$ cat src/rtl/mc_accumulator.sv
// Purpose   : Monte-Carlo payoff accumulator; sums accepted payoffs and their squares over a host-set sample count.
// Latency   : 2 cycles from an accepted PAYOFF to SUM_OUTPUT/SUM_SQUARE_OUTPUT/Current_Count; Status follows one edge later.
// Backpress : none on PAYOFF; SAMPLE_EN throttles the upstream generator, and valids arriving without room are dropped.
//
// Optional feature macro: ACC_OVERRUN_FLAG_EN (adds the sticky Overrun output).
//
// Ports:
//   clk                in   1   system clock, rising edge
//   nRESET             in   1   asynchronous active-low reset
//   Mode               in   1   run request (1 = run, 0 = idle/abort); a 0->1 edge starts a run
//   M_count            in  32   target sample count, latched at start
//   PAYOFF             in  16   unsigned payoff sample
//   PAYOFF_VALID       in   1   PAYOFF valid this cycle
//   SAMPLE_EN          out  1   enable to the upstream sample generator
//   SUM_OUTPUT         out 64   running sum of accepted payoffs
//   SUM_SQUARE_OUTPUT  out 64   running sum of squared accepted payoffs
//   Status             out  1   run complete
//   Current_Count      out 32   samples accumulated so far
//   Overrun            out  1   sticky discarded-sample flag (ACC_OVERRUN_FLAG_EN only)

module mc_accumulator (
    input  logic        clk,
    input  logic        nRESET,
    input  logic        Mode,
    input  logic [31:0] M_count,
    input  logic [15:0] PAYOFF,
    input  logic        PAYOFF_VALID,
    output logic        SAMPLE_EN,
    output logic [63:0] SUM_OUTPUT,
    output logic [63:0] SUM_SQUARE_OUTPUT,
    output logic        Status,
    output logic [31:0] Current_Count
`ifdef ACC_OVERRUN_FLAG_EN
    ,
    output logic        Overrun
`endif
);

    typedef enum logic [1:0] {
        IDLE = 2'd0,
        RUN  = 2'd1,
        DONE = 2'd2
    } state_t;

    state_t      state;
    state_t      state_nxt;
    logic        mode_d;
    logic        armed;
    logic [31:0] target;
    logic        s1_vld;
    logic [15:0] s1_val;
    logic [31:0] s1_sq;
    logic [31:0] payoff_sq;
    logic        start;
    logic        room;
    logic        accept;
    logic        commit;

    // After reset, Mode must be seen low before a rising edge counts, so a
    // host that leaves Mode high across a reset does not restart the run.
    assign start = (state == IDLE) && Mode && !mode_d && armed;

    // Room counts the stage-1 sample as already spoken for; 33-bit compare
    // keeps the sum from wrapping when target is near 2^32-1.
    assign room = ({1'b0, Current_Count} + {32'd0, s1_vld}) < {1'b0, target};

    // Gating on Mode drops the in-flight sample on the abort edge.
    assign accept = (state == RUN) && Mode && PAYOFF_VALID && room;
    assign commit = (state == RUN) && Mode && s1_vld;

    assign payoff_sq = {16'd0, PAYOFF} * {16'd0, PAYOFF};

    // State register
    always_ff @(posedge clk or negedge nRESET) begin
        if (!nRESET) begin
            state <= IDLE;
        end else begin
            state <= state_nxt;
        end
    end

    // Next-state logic
    always_comb begin
        state_nxt = state;
        case (state)
            IDLE: begin
                if (start) begin
                    state_nxt = (M_count == 32'd0) ? DONE : RUN;
                end
            end
            RUN: begin
                if (!Mode) begin
                    state_nxt = IDLE;
                end else if ((Current_Count == target) && !s1_vld) begin
                    state_nxt = DONE;
                end
            end
            DONE: begin
                if (!Mode) begin
                    state_nxt = IDLE;
                end
            end
            default: state_nxt = IDLE;
        endcase
    end

    // Outputs
    always_comb begin
        SAMPLE_EN = 1'b0;
        Status    = 1'b0;
        case (state)
            RUN:     SAMPLE_EN = room;
            DONE:    Status    = 1'b1;
            default: ;
        endcase
    end

    // Edge detect, target latch and two-stage accumulation pipeline
    always_ff @(posedge clk or negedge nRESET) begin
        if (!nRESET) begin
            mode_d            <= 1'b0;
            armed             <= 1'b0;
            target            <= 32'd0;
            s1_vld            <= 1'b0;
            s1_val            <= 16'd0;
            s1_sq             <= 32'd0;
            SUM_OUTPUT        <= 64'd0;
            SUM_SQUARE_OUTPUT <= 64'd0;
            Current_Count     <= 32'd0;
        end else begin
            mode_d <= Mode;
            armed  <= armed | !Mode;
            s1_vld <= accept;
            if (accept) begin
                s1_val <= PAYOFF;
                s1_sq  <= payoff_sq;
            end
            if (start) begin
                target            <= M_count;
                SUM_OUTPUT        <= 64'd0;
                SUM_SQUARE_OUTPUT <= 64'd0;
                Current_Count     <= 32'd0;
            end else if (commit) begin
                // (2^16-1)^2 * (2^32-1) < 2^64: these cannot wrap.
                SUM_OUTPUT        <= SUM_OUTPUT + {48'd0, s1_val};
                SUM_SQUARE_OUTPUT <= SUM_SQUARE_OUTPUT + {32'd0, s1_sq};
                Current_Count     <= Current_Count + 32'd1;
            end
        end
    end

`ifdef ACC_OVERRUN_FLAG_EN
    // Sticky until the next start: a valid arriving in DONE, or in RUN
    // without room, was thrown away.
    always_ff @(posedge clk or negedge nRESET) begin
        if (!nRESET) begin
            Overrun <= 1'b0;
        end else if (start) begin
            Overrun <= 1'b0;
        end else if (PAYOFF_VALID &&
                     ((state == DONE) || ((state == RUN) && !room))) begin
            Overrun <= 1'b1;
        end
    end
`endif

endmodule

$ cat config.mk
export PLATFORM = asap7
export DESIGN_NAME = mc_accumulator
export DESIGN_NICKNAME = d
export VERILOG_FILES = /design/src/rtl/mc_accumulator.sv
export SDC_FILE = /design/constraint.sdc
export NUM_CORES = 1
export LEC_CHECK = 0
export BUFFER_PORTS_ARGS = -buffer_cell BUFx2_ASAP7_75t_R
export CAP_MARGIN = 40
export CORE_MARGIN = 2
export CORE_UTILIZATION = 52
export CORNER = TC
export CTS_CLUSTER_DIAMETER = 5
export DETAILED_ROUTE_END_ITERATION = 12
export GPL_TIMING_DRIVEN = 0
export PLACE_DENSITY = 0.75
export SLEW_MARGIN = 20
export SYNTH_ARGS = -nofsm -noshare
export SYNTH_HDL_FRONTEND = slang
export SYNTH_SLANG_ARGS = --single-unit
export TNS_END_PERCENT = 5
$ cat constraint.sdc
# times in ps, capacitances in fF
create_clock -name clk -period 1190 [get_ports clk]
set_clock_uncertainty 15 [all_clocks]
set_input_delay 238 -clock clk [delete_from_list [all_inputs] [get_ports clk]]
set_output_delay 238 -clock clk [all_outputs]
set_load 3 [all_outputs]
* Word level (Yosys, flattened, before mapping)
Index checks and enable logic that the tools add are counted.
** Storage, ports and cells
- Output and inout bits :: 162
- Flip-flop bits (word level) :: 245
** Cells by class
- Add/sub/neg operators :: 4
- Reductions and logical operators :: 15
- Multiply operators :: 1
- Equality and inequality tests :: 6
- Bitwise logic cells :: 1
- Mux-type cells :: 14
- Order comparisons :: 1
** Operator list (number)
- 2-to-1 mux 64 bit :: 4
- adder 64 x 16 -> 64 bit :: 1
- adder 64 x 32 -> 64 bit :: 1
- 2-to-1 mux 32 bit :: 2
- adder 32 x 1 -> 33 bit :: 1
- less-than comparator 33 x 32 -> 1 bit :: 1
- adder 32 x 1 -> 32 bit (second input constant) :: 1
- == test 32 bit :: 1
- logical NOT 32 bit :: 1
- multiplier 16 x 16 -> 32 bit :: 1
- 2-to-1 mux 2 bit :: 5
- logical AND 1 bit :: 8
- one-hot mux 2 bit (3 select lines) :: 1
- != test 2 bit (second input constant) :: 2
- logical NOT 1 bit :: 3
- != test 3 x 2 -> 1 bit (second input constant) :: 1
- AND reduction 3 bit :: 1
- == test 2 x 1 -> 1 bit (second input constant) :: 1
- == test 2 bit (second input constant) :: 1
- logical NOT 2 bit :: 1
- 2-to-1 mux 1 bit :: 2
- nonzero test 2 bit :: 1
- OR 1 bit :: 1

* Depth between registers and ports, before layout
Gate-level depths: netlist of run 1.
- Word-level depth :: 6
- Mapped depth :: 28

* Worst setup path before layout of run 1
Ideal clock, no wire load.
- Path type :: input to register
- From :: in PAYOFF[6]
- To :: reg s1_sq[28]
- Setup slack :: -11.7 ps
- Setup time :: 18.8 ps
- Data arrival time :: 1167.9 ps
- Path buffers :: 3
- Stages on the path :: 28
- Path through :: BUFx2 -> BUFx2 -> BUFx2 -> AND2x2 -> FAx1 -> INVx1 -> FAx1 -> INVx1 -> FAx1 -> INVx1 -> FAx1 -> INVx1 -> FAx1 -> INVx1 -> FAx1 -> AND2x2 -> OR4x1 -> OA211x2 -> AND2x2 -> OA211x2 -> OA211x2 -> AO221x1 -> OR2x2 -> OA211x2 -> OA21x2 -> OA211x2 -> XNOR2x2 -> OA21x2
** Between the ends
- Word-level cells in the longest chain between the ends :: 1
** RTL lines
- start: declaration :: RTL line 26 : input logic [15:0] PAYOFF,
- multiplier 16 x 16 -> 32 bit :: RTL line 71 : assign payoff_sq = {16'd0, PAYOFF} * {16'd0, PAYOFF};
- end signal: assignment :: RTL line 136 : s1_sq <= payoff_sq;
- end: declaration :: RTL line 52 : logic [31:0] s1_sq;
Every way passes these cells.
A chain may end at the register's enable or synchronous reset.

* Worst setup path in the final report of run 1
- From :: in PAYOFF[9]
- To :: reg s1_sq[28]
Same word-level chain as after synthesis.

==> results of run 1 <==
metal layers:
metal | GRT usage [%] | share of wire [%] | vias up
M7 | 0 | 0 | -
M6 | 0 | 0 | 0
M5 | 2.091 | 3.0 | 0
M4 | 2.212 | 11 | 184
M3 | 24.33 | 52 | 1616
M2 | 24.61 | 34 | 14196
M1 | - | - | 9106
power by group:
part | internal (mW) | total, mW | switching (mW)
Clock | 0.225 | 0.363 | 0.138
Combinational | 0.831 | 1.53 | 0.694
Sequential | 0.233 | 0.292 | 0.0593
metrics by stage:
stage	instances	utilization [%]
after floorplan	2878	-
after global placement	3318	57.60
after detailed placement	3321	57.82
after CTS	3388	60.38
after global routing	3391	60.44
final	3391	60.44
cell usage after synthesis (all sizes together) (7+ instances only):
| cell type | n |
|---|---|
| AO32 | 15 |
| AND2 | 249 |
| NOR2 | 69 |
| AO221 | 13 |
| AO21 | 137 |
| OA21 | 110 |
| INV | 388 |
| OR4 | 64 |
| XNOR2 | 254 |
| OR3 | 127 |
| AO22 | 12 |
| BUF | 125 |
| AND4 | 12 |
| OAI21 | 59 |
| AOI21 | 25 |
| OA211 | 29 |
| OAI22 | 9 |
| MAJ | 110 |
| XOR2 | 114 |
| OA22 | 7 |
| DFFASRHQN | 243 |
| AND3 | 82 |
| NAND2 | 138 |
| OR2 | 73 |
| OR5 | 36 |
| FA | 110 |
timing repair:
item,4_1_cts,5_1_grt
endpoints found under the hold margin,0,0
setup endpoints to repair,3,3
setup buffers,2,7
pin swaps,2,3
resized for setup,0,3
area by class of cell:
| cell class | instances | area (sq um) | share of cell area (%) |
|---|---|---|---|
| repair buffers | 216 | 17.07 | 4.366 |
| flip-flops and latches | 243 | 92.12 | 23.56 |
| clock buffers | 44 | 12.13 | 3.102 |
| inverters | 388 | 16.97 | 4.340 |
| clock inverters | 21 | 4.287 | 1.096 |
| well taps | 236 | 6.882 | 1.760 |
| plain buffers | 121 | 10.15 | 2.595 |
| multi-input cells | 1879 | 220.8 | 56.46 |
| tie cells | 243 | 10.63 | 2.718 |
flip-flops by register name (all words and copies together), names as in the netlist:
name	cells
state	2
SUM_OUTPUT	64
s1_sq	30
SUM_SQUARE_OUTPUT	64
armed	1
mode_d	1
s1_vld	1
s1_val	16
Current_Count	32
target	32
final timing paths:
kind,start,endpoint,cells after the start
worst max-delay path,PAYOFF[9],s1_sq[28]$_DFFE_PN0P_,28
worst min-delay path,armed$_DFF_PN0_,armed$_DFF_PN0_,1
worst max register to register,Current_Count[3]$_DFFE_PN0P_,s1_sq[28]$_DFFE_PN0P_,17
worst min register to register,armed$_DFF_PN0_,armed$_DFF_PN0_,1
max in group asynchronous,nRESET,Current_Count[26]$_DFFE_PN0P_,3
min in group asynchronous,nRESET,SUM_OUTPUT[30]$_DFFE_PN0P_,1
worst max-delay path: cells and delay by family:
kind                     cells  cell delay, ps
adder cells (fa/ha/maj)      6             309
AO/OA/AOI/OAI                8             266
buffers and inverters        8             202
AND/OR/NAND/NOR              5             162
XOR/XNOR                     1              29
logic make-up (layout without fill, tap and decap cells):
kind of cell	after synthesis	in the layout	synth area share (%)
flip-flops	243	243	27.09
AND/OR/NAND/NOR	859	859	22.88
buffers and inverters	513	790	7.971
AO/OA/AOI/OAI	432	432	13.82
other	1	243	0.01286
XOR/XNOR	368	368	17.37
adder cells (fa/ha/maj)	220	220	10.85
placed cells by master, fill, tap and decap left out, types with 15 or more instances in the layout:
master,instances
OAI21x1,59
NOR2x1,69
TIEHIx1,243
OR3x1,125
OR5x1,36
AND3x1,82
AOI21x1,25
AO21x1,137
AND2x2,249
BUFx3,20
OR2x2,73
MAJx2,110
XNOR2x2,251
FAx1,110
NAND2x1,138
BUFx2,305
OA21x2,110
INVx1,388
XOR2x2,114
OA211x2,29
BUFx16f,33
OR4x1,64
DFFASRHQNx1,243
AO32x1,15
==> results.sh, run 1 <==
export IMPL_path_clk_slew_ps=11
export IMPL_ys_types=43
export IMPL_synthTopCellsByArea="DFFASRHQNx1 27%, XNOR2x2 12%, FAx1 6.6%"
export IMPL_start_util_pct=52.56
export IMPL_setup_viol=0
export IMPL_irDropWorstVdd_mv=3.206
export IMPL_fin_tns_setup_ps=0
export IMPL_max_cap_violations=0
export IMPL_dr_pass1_iters=4
export IMPL_hp_class="reg -> reg"
export IMPL_cts_hold_buf=0
export IMPL_drive_gt1_share_pct=43.01
export IMPL_routed_wl_microns=8187
export IMPL_io_buffers=204
export IMPL_synth_largest_area_cell="DFFASRHQNx1"
export IMPL_slowest_stage="FAx1"
export IMPL_drt_initial_drc_count=668
export IMPL_cts_buffer_depth=3
export IMPL_start_kind="input port"
export IMPL_ys_dominant_reg_cell="DFFASRHQNx1"
export IMPL_p_per_area_nw_per_um2=5576
export IMPL_die_area_sq_um=874.4
export IMPL_synth_async_reset_ratio_pct=100.0
export IMPL_regToRegSetupSlack_ps=540
export IMPL_insertion_delay_ps=93
export IMPL_dpl_hpwl_microns=6589
export IMPL_critPathArrivalTime_ps=1211
export IMPL_ys_ff_latch=243
export IMPL_antenna_left=0
export IMPL_drt_wirelength_per_cell_microns=2.414
export IMPL_cts_buffers=37
export IMPL_core_area_sq_um=646.9
export IMPL_drcViolationCount=0
export IMPL_drt_m2_wl_microns=2772
export IMPL_die_width_microns=29.57
export IMPL_vias_per_cell=7.403
export IMPL_diodes=0
export IMPL_max_freq_ghz=0.8620
export IMPL_leakage_nw=317.4
export IMPL_hold_violations=0
export IMPL_syn2layout_area_growth_pct=14.99
export IMPL_cts_root_buf="BUFx8"
export IMPL_fin_ws_ps=29.94
export IMPL_finalPower_mw=2.180
export IMPL_cp_max_fo=10
export IMPL_grt_pass1_wl_microns=12440
export IMPL_num_io_pins=214
export IMPL_place_congestion=0.6026
export IMPL_worstMarginPinSlew_ps=182.1
export IMPL_cts_tree="done"
export IMPL_crit_top_cell="FAx1"
export IMPL_fillCellCount=3345
export IMPL_post_place_ws_ps=-127.9
export IMPL_final_cell_area_sq_um=391.0
export IMPL_via_count=25102
export IMPL_timing_hold_ws_ps=49.20
export IMPL_fin_crit_sh_pct=97.48
export IMPL_fp_dieH_microns=29.57
export IMPL_yosys_warnings=1
export IMPL_clock_sinks=243
export IMPL_grt_use_total_pct=11.02
export IMPL_status="finished clean"
export IMPL_synthCells=2636
export IMPL_overflow=0
export IMPL_maxSlewHeadroom_pct=43.10
export IMPL_avgSynthCellArea_sq_um=0.1290
export IMPL_m3_length_microns=4260
export IMPL_slowest_delay_ps=73
export IMPL_min_period_ps=1160
export IMPL_cp_required_ps=1241
export IMPL_grt_pass1_vias=23087
export IMPL_grt_max_degree=79
export IMPL_layout_nets=3291
export IMPL_synth_top_area_share_pct=27.09
export IMPL_synth_cell_area_sq_um=340.0
export IMPL_dr_wl_m4_microns=906
export IMPL_critical_path_class="in -> reg"
export IMPL_place_area_sq_um=374.0
export IMPL_crit_path_end_kind="flip-flop"
export IMPL_rows=94
export IMPL_ys_seq_area_share_pct=27.09
export IMPL_slew_violations=0
export IMPL_htreeDepth=2
No activity file was read; power rests on OpenSTA's default activity.
==> run 2, diff against run 1 <==
--- a/config.mk
+++ b/config.mk
@@ -5,6 +5,7 @@
 export SDC_FILE = /design/constraint.sdc
 export NUM_CORES = 1
 export LEC_CHECK = 0
+export ABC_AREA = 1
 export BUFFER_PORTS_ARGS = -buffer_cell BUFx2_ASAP7_75t_R
 export CAP_MARGIN = 40
 export CORE_MARGIN = 2
==> results.sh, run 2 <==
export IMPL_rows=96
export IMPL_fin_crit_sh_pct=86.00
export IMPL_instances_no_fill=3767
export IMPL_ys_types=41
export IMPL_via_count=27438
export IMPL_reg_top3="SUM_OUTPUT (64), SUM_SQUARE_OUTPUT (64)"
export IMPL_insertion_delay_ps=93
export IMPL_grt_pass1_wl_microns=13440
export IMPL_drt_m2_wl_microns=3111
export IMPL_grt_use_total_pct=11.24
export IMPL_avgSynthCellArea_sq_um=0.1199
export IMPL_cts_hold_buf=0
export IMPL_dpl_hpwl_microns=7244
export IMPL_hold_violations=0
export IMPL_drt_wirelength_per_cell_microns=2.332
export IMPL_htreeDepth=2
export IMPL_drcViolationCount=0
export IMPL_core_area_sq_um=680.2
export IMPL_synth_top_area_share_pct=25.54
export IMPL_die_width_microns=30.34
export IMPL_ys_dominant_reg_cell="DFFASRHQNx1"
export IMPL_num_io_pins=214
export IMPL_m3_length_microns=4442
export IMPL_worstMarginPinSlew_ps=202.4
export IMPL_overflow=0
export IMPL_synthTopCellsByArea="DFFASRHQNx1 26%, XOR2x2 8.9%, OAI21x1 7.1%"
export IMPL_cts_buffers=40
export IMPL_cp_required_ps=1244
export IMPL_cts_buffer_depth=3
export IMPL_critPathArrivalTime_ps=1077
export IMPL_rsz0062_at_grt="false"
export IMPL_dp_cells=3700
export IMPL_die_area_sq_um=920.3
export IMPL_drive_gt1_share_pct=27.96
export IMPL_diodes=0
export IMPL_irDropWorstVdd_mv=3.828
export IMPL_fin_tns_setup_ps=0
export IMPL_synth_common_cells="583 x INVx1, 247 x AND2x2, 243 x DFFASRHQNx1, 237 x NOR2x1, 221 x OAI21x1"
export IMPL_cts_tree="done"
export IMPL_place_congestion=0.6079
export IMPL_antenna_left=0
export IMPL_vias_per_cell=7.284
export IMPL_yosys_warnings=1
export IMPL_critical_path_class="in -> reg"
export IMPL_min_period_ps=1023
export IMPL_setup_viol=0
export IMPL_ys_ff_latch=243
export IMPL_maxSlewHeadroom_pct=36.75
export IMPL_synthCells=3008
export IMPL_syn2layout_area_growth_pct=13.90
export IMPL_dr_pass1_iters=4
export IMPL_ys_seq_area_share_pct=25.54
export IMPL_dr_wl_m4_microns=1026
export IMPL_final_common_cell="INVx1"
export IMPL_slew_violations=0
export IMPL_synth_largest_area_cell="DFFASRHQNx1"
export IMPL_layout_nets=3663
export IMPL_final_cell_area_sq_um=410.8
export IMPL_hp_class="reg -> reg"
export IMPL_cts_setup_buffers=0
export IMPL_synth_async_reset_ratio_pct=100.0
export IMPL_cts_resized=0
export IMPL_io_buffers=206
export IMPL_cts_root_buf="BUFx8"
export IMPL_start_util_pct=53.03
export IMPL_routed_wl_microns=8786
export IMPL_status="finished clean"
export IMPL_synth_cell_area_sq_um=360.7
export IMPL_p_per_area_nw_per_um2=5346
export IMPL_most_common_layout_cells="583 x INVx1, 298 x BUFx2, 247 x AND2x2"
export IMPL_drt_initial_drc_count=651
export IMPL_max_cap_violations=0
export IMPL_clock_sinks=243
export IMPL_place_area_sq_um=394.8
export IMPL_leakage_nw=319.9
export IMPL_grt_pass1_vias=24600
export IMPL_cp_max_fo=10
export IMPL_fp_dieH_microns=30.34
export IMPL_grt_max_degree=78
export IMPL_max_freq_ghz=0.9772
export IMPL_crit_path_end_kind="flip-flop"
export IMPL_path_clk_slew_ps=12
export IMPL_synth_most_common_cell="INVx1"
export IMPL_start_kind="input port"
==> run 2: path summary, 6_finish.rpt <==
kind	from	end	slack, ps	cells after the start
min in group asynchronous	nRESET	SUM_OUTPUT[63]$_DFFE_PN0P_	134	1
hold reg to reg	armed$_DFF_PN0_	armed$_DFF_PN0_	39	1
setup / recovery	PAYOFF[4]	s1_sq[28]$_DFFE_PN0P_	167	24
setup reg to reg	Current_Count[1]$_DFFE_PN0P_	s1_sq[7]$_DFFE_PN0P_	577	19
max in group asynchronous	nRESET	SUM_SQUARE_OUTPUT[8]$_DFFE_PN0P_	901	2
hold / removal	armed$_DFF_PN0_	armed$_DFF_PN0_	39	1
==> run 2: report_power, final <==
group	switching, mW	internal, mW
logic	0.800	0.715
clock network	0.136	0.242
registers	0.0588	0.243
==> run 2: final cells by class <==
cell class                 instances  area, sq um
fill                            3864        269.4
multi-input combinational       2075        235.0
sequential                       243        92.12
inverter                         587        25.73
timing repair buffer             209        16.43
clock buffer                      48        13.27
tie                              243        10.63
buffer                           102        7.859
tap                              241        7.028
clock inverter                    19        2.814
==> run 2: cells by family (layout without fill, tap and decap cells) <==
logic type,count (synthesis),count (layout),synth area share (%)
and+or+nand+nor,987,987,25.27
AOI/OAI and AO/OA,704,704,21.56
buffers and inverters,689,965,9.313
xor gates and xnor gates,261,261,11.61
DFF,243,243,25.54
adders and majority gates,123,123,6.698
other,1,243,0.01213
==> run 2: per-stage QoR <==
| step | hold WS [ps] | power (mW) | setup slack, ps | utilization (%) |
|---|---|---|---|---|
| after floorplan | 36.44 | 1.666 | 164.6 | - |
| after global placement | 38.67 | 1.812 | 88.23 | 57.82 |
| after detailed placement | 39.69 | 1.824 | 77.24 | 58.03 |
| after CTS | 39.42 | 2.202 | 177.5 | 60.40 |
| after global routing | 40.25 | 2.288 | 141.8 | 60.40 |
| final | 38.77 | 2.196 | 166.6 | 60.40 |
==> run 2: worst max-delay path, stage by stage <==
cell     delay [ps]
BUFx2            29
BUFx2            40
BUFx2            40
NAND2x1          27
FAx1             90
XOR2x2           53
XOR2x2           29
FAx1             46
INVx1            21
FAx1             42
INVx1            18
FAx1             60
INVx1            18
FAx1             71
XOR2x2           50
AO21x1           28
AO221x1          37
AOI21x1          18
AOI21x1          17
AOI21x1          21
NOR2x1           15
OAI22x1          14
XNOR2x2          39
OAI21x1          12
==> run 2: metal layers <==
metal	track usage, %	up-vias	part of all wire (%)
M1	-	10171	-
M2	25.93	15215	35
M3	23.98	1844	51
M4	2.799	206	12
M5	1.730	2	2.3
M6	0	0	0.023
M7	0	-	0
